[config.mk]
export PLATFORM = asap7
export DESIGN_NAME = unidad_control_flat
export DESIGN_NICKNAME = d
export VERILOG_FILES = /design/src/rtl/alu_pkg.sv /design/src/rtl/unidad_control_if.sv /design/src/rtl/banco_registros.sv /design/src/rtl/unidad_control.sv /design/src/flat_wrapper.sv
export SDC_FILE = /design/constraint.sdc
export NUM_CORES = 1
export LEC_CHECK = 0
export BUFFER_PORTS_ARGS = -buffer_cell BUFx2_ASAP7_75t_R
export CORE_MARGIN = 1.2
export CORE_UTILIZATION = 45
export CORNER = BC
export CTS_BUF_LIST = BUFx4_ASAP7_75t_R
export CTS_CLUSTER_SIZE = 12
export DETAILED_ROUTE_END_ITERATION = 16
export HOLD_SLACK_MARGIN = 6.0
export PLACE_DENSITY = 0.79
export SYNTH_ARGS = -nofsm -noshare
export SYNTH_HDL_FRONTEND = slang
export SYNTH_HIERARCHICAL = 1
export SYNTH_MINIMUM_KEEP_SIZE = 0
export SYNTH_SLANG_ARGS = --single-unit
[constraint.sdc]
# times in ps, capacitances in fF
create_clock -name clk -period 370 [get_ports clk]
set_input_delay 37 -clock clk [delete_from_list [all_inputs] [get_ports clk]]
set_output_delay 37 -clock clk [all_outputs]
set_load 2 [all_outputs]
[src/rtl/alu_pkg.sv]
// Shared definitions for the accumulator sequencer and the Operaciones unit:
// opcodes, FSM states and instruction field extraction.
package alu_pkg;

   localparam logic [2:0] OP_SUM  = 3'd0;
   localparam logic [2:0] OP_COMP = 3'd1;
   localparam logic [2:0] OP_SHL  = 3'd2;
   localparam logic [2:0] OP_SHR  = 3'd3;
   localparam logic [2:0] OP_EQ   = 3'd4;
   localparam logic [2:0] OP_GT   = 3'd5;
   localparam logic [2:0] OP_LDI  = 3'd6;
   localparam logic [2:0] OP_OUT  = 3'd7;

   typedef enum logic [2:0] {
      FETCH  = 3'd0,
      DECODE = 3'd1,
      EXEC1  = 3'd2,
      EXEC2  = 3'd3,
      WB     = 3'd4
   } state_t;

   function automatic logic [2:0] get_opc(input logic [7:0] ins);
      return ins[7:5];
   endfunction

   function automatic logic [3:0] get_imm(input logic [7:0] ins);
      return ins[3:0];
   endfunction

   function automatic logic [1:0] get_ridx(input logic [7:0] ins);
      return ins[1:0];
   endfunction

endpackage

[src/rtl/unidad_control_if.sv]
// Program-memory and execution-unit bus between the sequencer (master)
// and its environment (slave).
interface unidad_control_if #(
   parameter int PC_W = 4
);
   logic            run;
   logic [PC_W-1:0] prog_addr;
   logic [7:0]      prog_data;
   logic [7:0]      instr;
   logic [3:0]      A;
   logic [3:0]      B;
   logic [3:0]      dato_mux;
   logic            rd;
   logic [3:0]      dato_outlo;
   logic [3:0]      out_port;
   logic            out_valid;
   logic [3:0]      acc;
   logic            wb_err;

   modport master (
      input  run, prog_data, dato_mux, rd, dato_outlo,
      output prog_addr, instr, A, B, out_port, out_valid, acc, wb_err
   );

   modport slave (
      output run, prog_data, dato_mux, rd, dato_outlo,
      input  prog_addr, instr, A, B, out_port, out_valid, acc, wb_err
   );
endinterface

[src/rtl/banco_registros.sv]
// 4x4-bit register file: one synchronous write port, one combinational
// read port, asynchronously cleared.
module banco_registros (
   input  logic       clk,
   input  logic       rst,
   input  logic       we,
   input  logic [1:0] waddr,
   input  logic [3:0] wdata,
   input  logic [1:0] raddr,
   output logic [3:0] rdata
);

   logic [3:0] regs_r [0:3];

   // storage with clear on reset
   always_ff @(posedge clk or posedge rst) begin
      if (rst) begin
         for (int i = 0; i < 4; i++) begin
            regs_r[i] <= 4'd0;
         end
      end else if (we) begin
         regs_r[waddr] <= wdata;
      end
   end

   assign rdata = regs_r[raddr];

endmodule

[src/rtl/unidad_control.sv]
// Accumulator sequencer: fetches instructions, holds instr/A/B stable across
// the execution unit's two-edge pipeline and commits its result in WB.
module unidad_control
   import alu_pkg::*;
#(
   parameter int PC_W = 4
) (
   input  logic              clk,
   input  logic              rst,
   unidad_control_if.master  bus
);

   state_t          state_r;
   state_t          state_nx_s;
   logic            ld_ir_s;
   logic            ld_ops_s;
   logic            commit_s;
   logic            is_out_s;
   logic            rf_we_s;
   logic [3:0]      rdata_s;

   logic [PC_W-1:0] pc_r;
   logic [7:0]      ir_r;
   logic [7:0]      instr_r;
   logic [3:0]      a_r;
   logic [3:0]      b_r;
   logic [3:0]      acc_r;
   logic [3:0]      out_port_r;
   logic            out_valid_r;
   logic            wb_err_r;

   // state register
   always_ff @(posedge clk or posedge rst) begin
      if (rst) begin
         state_r <= FETCH;
      end else begin
         state_r <= state_nx_s;
      end
   end

   // next-state and per-state strobes
   always_comb begin
      state_nx_s = state_r;
      ld_ir_s    = 1'b0;
      ld_ops_s   = 1'b0;
      commit_s   = 1'b0;
      case (state_r)
         FETCH: begin
            if (bus.run) begin
               ld_ir_s    = 1'b1;
               state_nx_s = DECODE;
            end else begin
               state_nx_s = FETCH;
            end
         end
         DECODE: begin
            ld_ops_s   = 1'b1;
            state_nx_s = EXEC1;
         end
         EXEC1:   state_nx_s = EXEC2;
         EXEC2:   state_nx_s = WB;
         WB: begin
            commit_s   = 1'b1;
            state_nx_s = FETCH;
         end
         default: state_nx_s = FETCH;
      endcase
   end

   assign is_out_s = (get_opc(instr_r) == OP_OUT);
   assign rf_we_s  = commit_s & is_out_s;

   banco_registros u_regs (
      .clk   (clk),
      .rst   (rst),
      .we    (rf_we_s),
      .waddr (get_ridx(instr_r)),
      .wdata (acc_r),
      .raddr (get_ridx(ir_r)),
      .rdata (rdata_s)
   );

   // instruction and operand registers, frozen from DECODE until the next DECODE
   always_ff @(posedge clk or posedge rst) begin
      if (rst) begin
         ir_r    <= 8'd0;
         instr_r <= 8'd0;
         a_r     <= 4'd0;
         b_r     <= 4'd0;
      end else begin
         if (ld_ir_s) begin
            ir_r <= bus.prog_data;
         end
         if (ld_ops_s) begin
            instr_r <= ir_r;
            a_r     <= acc_r;
            b_r     <= rdata_s;
         end
      end
   end

   // write-back: op 7 drives the port, all others take the unit's result
   always_ff @(posedge clk or posedge rst) begin
      if (rst) begin
         pc_r        <= {PC_W{1'b0}};
         acc_r       <= 4'd0;
         out_port_r  <= 4'd0;
         out_valid_r <= 1'b0;
         wb_err_r    <= 1'b0;
      end else begin
         out_valid_r <= rf_we_s;
         if (commit_s) begin
            pc_r <= pc_r + {{(PC_W-1){1'b0}}, 1'b1};
            if (is_out_s) begin
               out_port_r <= bus.dato_outlo;
            end else if (bus.rd) begin
               acc_r <= bus.dato_mux;
            end else begin
               wb_err_r <= 1'b1;
            end
         end
      end
   end

   assign bus.prog_addr = pc_r;
   assign bus.instr     = instr_r;
   assign bus.A         = a_r;
   assign bus.B         = b_r;
   assign bus.acc       = acc_r;
   assign bus.out_port  = out_port_r;
   assign bus.out_valid = out_valid_r;
   assign bus.wb_err    = wb_err_r;

endmodule

[src/flat_wrapper.sv]
// flat-port wrapper written by rule: the top's interface ports become plain ports
module unidad_control_flat import alu_pkg::*;
#(
   parameter int PC_W = 4
)
  (clk, rst, bus_run, bus_prog_data, bus_dato_mux, bus_rd, bus_dato_outlo, bus_prog_addr, bus_instr, bus_A, bus_B, bus_out_port, bus_out_valid, bus_acc, bus_wb_err);
  unidad_control_if #(.PC_W(PC_W)) bus_i ();
  input  logic clk;
  input  logic rst;
  input wire logic [$bits(bus_i.run)-1:0] bus_run;
  input wire logic [$bits(bus_i.prog_data)-1:0] bus_prog_data;
  input wire logic [$bits(bus_i.dato_mux)-1:0] bus_dato_mux;
  input wire logic [$bits(bus_i.rd)-1:0] bus_rd;
  input wire logic [$bits(bus_i.dato_outlo)-1:0] bus_dato_outlo;
  output wire logic [$bits(bus_i.prog_addr)-1:0] bus_prog_addr;
  output wire logic [$bits(bus_i.instr)-1:0] bus_instr;
  output wire logic [$bits(bus_i.A)-1:0] bus_A;
  output wire logic [$bits(bus_i.B)-1:0] bus_B;
  output wire logic [$bits(bus_i.out_port)-1:0] bus_out_port;
  output wire logic [$bits(bus_i.out_valid)-1:0] bus_out_valid;
  output wire logic [$bits(bus_i.acc)-1:0] bus_acc;
  output wire logic [$bits(bus_i.wb_err)-1:0] bus_wb_err;
  assign bus_i.run = bus_run;
  assign bus_i.prog_data = bus_prog_data;
  assign bus_i.dato_mux = bus_dato_mux;
  assign bus_i.rd = bus_rd;
  assign bus_i.dato_outlo = bus_dato_outlo;
  assign bus_prog_addr = bus_i.prog_addr;
  assign bus_instr = bus_i.instr;
  assign bus_A = bus_i.A;
  assign bus_B = bus_i.B;
  assign bus_out_port = bus_i.out_port;
  assign bus_out_valid = bus_i.out_valid;
  assign bus_acc = bus_i.acc;
  assign bus_wb_err = bus_i.wb_err;
  unidad_control #(.PC_W(PC_W)) u_core (.clk(clk), .rst(rst), .bus(bus_i));
endmodule
==> reports/qor.txt, run 1 <==
CTS Buffer Depth -> 2
Clock-pin slew on the worst setup and hold paths -> 15 ps
Initial Util -> 45.97%
Slowest-stage cell, CP -> AND4x1
Synth Warn # -> 34
WL M2 -> 291 microns
Mean Syn Cell Area -> 0.1467 sq um
Clock Skew -> 2.696 ps
Outcome -> complete, no violations
Slew Limit Fails -> 0
Crit path from -> u_core/bus.instr[5]$_DFFE_PP0P_
Worst skew pair latency -> 45 ps
CP Class -> register to register
Synth Cell Area -> 41.52 sq um
CP startpoint kind -> register
Worst hold path type -> input pin to register
Fillers -> 479
Layout cell share with drive strength beyond 1 -> 34.51%
Sequential area share after synthesis -> 52.04%
Pwr/cell area -> 24,030 nW/um^2
H-tree lvl count -> 3
XOR/XNOR share of the synthesized area -> 1.545%
P_int -> 718.0 uW
Vias in the first global route -> 2,673
Final hold violations -> 0
Setup TNS -> 0 ps
Clock Sinks -> 57
Layout area overhead -> 20.01%
Share of flip-flops with an asynchronous set or reset -> 100.0%
FF/Latch Area -> 21.61 sq um
Die height -> 12.01 microns
Antenna Violating Nets Remaining -> 0
Post-synthesis compound-gate area fraction -> 16.15%
Vias -> 2,834
Most common cell after layout, fill and taps aside -> INVx1
First-pass GRT wire length -> 1.273 mm
M4 Wirelength -> 77 microns
Die W -> 12.01 microns
Least-Margin Pin Slew -> 251.4 ps
Post-DP HPWL -> 585.6 microns
# diodes -> 0
Final Non-Filler Cells -> 467
Gpl congestion -> 0.5369
Post-synthesis adder-cell area fraction -> 0%
Number of buffers created by CTS -> 9
Cells after Synth -> 283
GR Overflow Total -> 0
Max-cap violations -> 0
Final Total Pwr -> 1.197 mW
Port Buf Inserts -> 49
Top delay family on crit path -> simple AND/OR/NAND/NOR gates
Max Clk Rate -> 4.403 GHz
Routed WL -> 772 microns
Finish-stage setup viols -> 0
Inst Count DP -> 443
Min Clock Period, post-route -> 227.1 ps
WL/cell -> 1.653 microns
RSZ-0062 raised after global routing -> no
FF-to-FF Start -> u_core/bus.instr[5]$_DFFE_PP0P_
Cts repair resizes -> 0
Peak VDD IR -> 4.465 mV
Final net count -> 412
Largest net degree at the start of global routing -> 42
Ports -> 50
Drc violations -> 0
Core Footprint -> 90.32 sq um
GRT Total Usage -> 6.618%
Simple logic cell fraction of the synthesized area -> 18.43%
Initial DRC count -> 109
Die area -> 144.1 sq um
Combinational Power Share -> 48.4%
Clk pwr share -> 13.5%
Ys flop type -> DFFASRHQNx1
Most frequent cells in the layout -> 61 x INVx1, 57 x BUFx2, 57 x DFFASRHQNx1, 57 x TIEHIx1, 32 x OA21x2
Core Rows -> 35
Psw -> 479.3 uW
Drt via density -> 6.069
CP required -> 401 ps
CTS tree -> built
Hold path start -> bus_rd
FF+latch count, synth -> 57
Leak pwr -> 22.42 nW
Post-Place Setup Slack -> 148.5 ps
DR pass1 iterations -> 4
CP peak stage delay -> 60 ps
Arrival @ worst endpoint -> 259 ps
Largest family of logic cells by synthesized area -> simple AND/OR/NAND/NOR gates
M3 WL -> 378 microns
Rel. slew slack -> 21.43%
Sw Ratio -> 40.03%
CP Cell Sequence -> NOR3x1, AND4x1, NAND3x1, NAND2x1, OA21x2
Post-synthesis cell type count -> 30
Kind of end point of the critical path -> register
CP Max Fanout -> 13
Period utilization -> 61.38%
Worst path bufs/invs -> 0
Clk Tree Root Cell -> BUFx4
Setup WS post-layout -> 142.9 ps
Multi-input logic area -> 15.00 sq um
Flop pwr share -> 38.1%
==> logic make-up after synthesis <==
logic type,Yosys count
other,2
XOR/XNOR,4
buffers and inverters,81
flip-flops,57
AND/OR/NAND/NOR,77
AO/OA/AOI/OAI,62
==> worst min-delay path, stage by stage <==
cell and delay [ps]:
BUFx2 12, OR4x1 12, NAND2x1 6
==> what timing repair did <==
action	CTS	global route
hold buffers	8	0
setup buffers	0	0
endpoints found under the hold margin	8	0
==> cell type report <==
cell class | count | share of cell area (%)
sequential | 57 | 43.36
multi-input combinational | 143 | 30.11
timing repair buffer | 59 | 8.689
inverter | 65 | 5.851
tie | 57 | 5.003
tap | 70 | 4.096
clock buffer | 10 | 2.048
clock inverter | 6 | 0.8485
==> worst paths after layout <==
path,to,slack [ps],depth (start not counted)
worst min register to register,u_core/bus.wb_err$_DFFE_PP0P_,38,1
worst max register to register,u_core/u_regs/regs_r[1]$_DFFE_PP0P_,143,5
max in group asynchronous,u_core/bus.B[1]$_DFFE_PP0P_,273,2
worst max-delay path,u_core/u_regs/regs_r[1]$_DFFE_PP0P_,143,5
worst min-delay path,u_core/bus.wb_err$_DFFE_PP0P_,9,3
min in group asynchronous,u_core/u_regs/regs_r[0]$_DFFE_PP0P_,15,2
==> stage by stage <==
stage                     hold slack (ps)  utilization [%]  instance area, sq um
final                               9.287            55.17                 49.83
after global routing                7.445            55.17                 49.83
after CTS                           8.154            55.17                 49.83
after detailed placement            37.41            52.93                 47.81
after global placement              37.13            52.93                 47.81
after floorplan                     35.90                -                 43.93
==> power by group through the flow <==
stage / Clock [mW] / Sequential [mW] / Combinational (mW)
2_1_floorplan: 0 / 0.450 / 0.518
3_3_place_gp: 0 / 0.459 / 0.571
3_5_place_dp: 0 / 0.462 / 0.579
4_1_cts: 0.161 / 0.457 / 0.582
5_1_grt: 0.169 / 0.463 / 0.607
6_report: 0.162 / 0.456 / 0.580
==> metal layers <==
metal	part of all wire, %	vias to the layer above	track usage, %
M3	49	175	13.22
M2	38	1536	14.59
M1	-	1092	-
M6	0	0	0
M4	10	31	2.326
M7	0	-	0
M5	3.1	0	2.314
==> synth_stat cells (7+ instances only) <==
cell type / instances / share of area, %
AND4x1: 21 / 5.2
AOI21x1: 20 / 5.6
BUFx6f: 7 / 2.5
DFFASRHQNx1: 57 / 52
INVx1: 61 / 6.4
NAND2x1: 13 / 2.7
OA21x2: 32 / 7.9
OR2x2: 8 / 1.7
OR3x1: 9 / 1.9
OR4x1: 10 / 2.5
==> state kept, by name (all words and copies together) (netlist names), 3 cells and up <==
signal and cells:
u_core/bus.prog_addr 4, u_core/ir_r 8, u_core/bus.out_port 4, u_core/bus.instr 8, u_core/bus.A 4, u_core/state_r 3, u_core/bus.acc 4, u_core/bus.B 4
u_core/u_regs/regs_r 16
Power figures use the tool's default switching activity.
==> inputs of run 2 (changes only) <==
PLACE_DENSITY = 0.82   (was 0.79)
clock period = 200 ps   (was 370 ps; I/O delays follow)
==> reports/qor.txt, run 2 (synthesis gave the netlist of run 1 again) <==
Max Clk Rate -> 5.296 GHz
CP Class -> register to output pin
Max reg flops -> 16
H-tree lvl count -> 3
Clock Skew -> 2.489 ps
Port Buf Inserts -> 49
Psw -> 887.5 uW
GRT Total Usage -> 6.990%
Clock Sinks -> 57
Pwr/cell area -> 43,800 nW/um^2
Final net count -> 437
Min Clock Period, post-route -> 188.8 ps
Most common cell after layout, fill and taps aside -> BUFx2
Least-Margin Pin Slew -> 98.97 ps
Worst hold path type -> input pin to register
Slew Limit Fails -> 0
# diodes -> 0
First-pass GRT wire length -> 1.340 mm
P_int -> 1.387 mW
Setup TNS -> 0 ps
Layout area overhead -> 25.03%
Number of buffers created by CTS -> 9
Layout cell share with drive strength beyond 1 -> 38.39%
Clk Tree Root Cell -> BUFx4
CP startpoint kind -> register
Core Rows -> 35
Post-DP HPWL -> 597.5 microns
Period utilization -> 94.41%
Setup WS post-layout -> 11.17 ps
CTS tree -> built
Initial Util -> 45.97%
Die W -> 12.01 microns
Arrival @ worst endpoint -> 169 ps
Most frequent cells in the layout -> 70 x BUFx2, 61 x INVx1, 57 x DFFASRHQNx1, 57 x TIEHIx1, 32 x OA21x2
Clock-pin slew on the worst setup and hold paths -> 15 ps
Rel. slew slack -> 69.07%
Finish-stage setup viols -> 0
Vias in the first global route -> 2,908
Max-cap violations -> 0
Post-CTS Setup Repair Bufs -> 0
Leak pwr -> 24.04 nW
Flop pwr share -> 36.3%
Routed WL -> 801 microns
Final instance area -> 51.92 sq um
Post-Place Setup Slack -> 17.65 ps
CTS Buffer Depth -> 2
Largest net degree at the start of global routing -> 34
Drt via density -> 6.002
Fillers -> 460
Inst Count DP -> 455
Placed instance area -> 48.92 sq um
Gpl congestion -> 0.5536
Top reg by flops -> u_core/u_regs/regs_r
Die height -> 12.01 microns
Final Total Pwr -> 2.274 mW
GR Overflow Total -> 0
Core Footprint -> 90.32 sq um
DR pass1 iterations -> 4
Peak VDD IR -> 10.23 mV
Antenna Violating Nets Remaining -> 0
Initial DRC count -> 26
CP Max Fanout -> 9
Final Non-Filler Cells -> 492
Clk pwr share -> 13.3%
Sw Ratio -> 39.03%
Cts repair resizes -> 0
Vias -> 2,953
Combinational Power Share -> 50.4%
Die area -> 144.1 sq um
WL/cell -> 1.628 microns
Outcome -> complete, no violations
Drc violations -> 0
Post-CTS Hold Buffers -> 21
Worst skew pair latency -> 45 ps
RSZ-0062 raised after global routing -> no
Ports -> 50
CP required -> 180 ps
Final hold violations -> 0
Kind of end point of the critical path -> output pin
run 2: per-layer routing:
metal  wire length (microns)  track usage [%]
M7                         0                0
M6                         0                0
M5                        27            2.481
M4                        91            2.839
M3                       395            13.76
M2                       286            15.27
run 2: worst max-delay path, cell delays in order, from the launching register on:
cell and delay [ps]:
DFFASRHQNx1 48, INVx1 30, BUFx3 26, BUFx2 17
run 2: final cells by class:
class                   instances  area, sq um  area share, %
clock buffers                  12        1.225          2.359
clock inverters                 4       0.2479         0.4774
inverters                      65        2.916          5.616
multi-input cells             143        15.00          28.90
flip-flops and latches         57        21.61          41.62
well taps                      70        2.041          3.931
tie cells                      57        2.493          4.802
repair buffers                 84        6.386          12.30
run 2: worst paths after layout:
| path | startpoint | end | slack (ps) | depth (start not counted) |
|---|---|---|---|---|
| hold reg to reg | u_core/bus.wb_err$_DFFE_PP0P_ | u_core/bus.wb_err$_DFFE_PP0P_ | 39 | 1 |
| min in group asynchronous | rst | u_core/u_regs/regs_r[13]$_DFFE_PP0P_ | 10 | 3 |
| setup reg to reg | u_core/bus.instr[6]$_DFFE_PP0P_ | u_core/u_regs/regs_r[0]$_DFFE_PP0P_ | 13 | 5 |
| max in group asynchronous | rst | u_core/bus.out_port[1]$_DFFE_PP0P_ | 130 | 5 |
| hold / removal | bus_dato_outlo[2] | u_core/bus.out_port[2]$_DFFE_PP0P_ | 9 | 3 |
| setup / recovery | u_core/bus.instr[1]$_DFFE_PP0P_ | bus_instr[1] | 11 | 3 |
run 2: stage by stage:
stage | util, % | hold WS (ps)
6_report | 57.48 | 8.904
5_1_grt | 57.48 | 7.283
3_3_place_gp | 54.16 | 35.70
3_5_place_dp | 54.16 | 35.76
4_1_cts | 57.48 | 7.903
2_1_floorplan | - | 24.24
run 2: power groups by stage:
| stage | Clock, mW | Sequential, mW | Combinational, mW |
|---|---|---|---|
| 2_1_floorplan | 0 | 0.833 | 0.959 |
| 4_1_cts | 0.304 | 0.827 | 1.15 |
| 3_5_place_dp | 0 | 0.838 | 1.14 |
| 3_3_place_gp | 0 | 0.832 | 1.12 |
| 6_report | 0.302 | 0.826 | 1.15 |
| 5_1_grt | 0.318 | 0.838 | 1.20 |
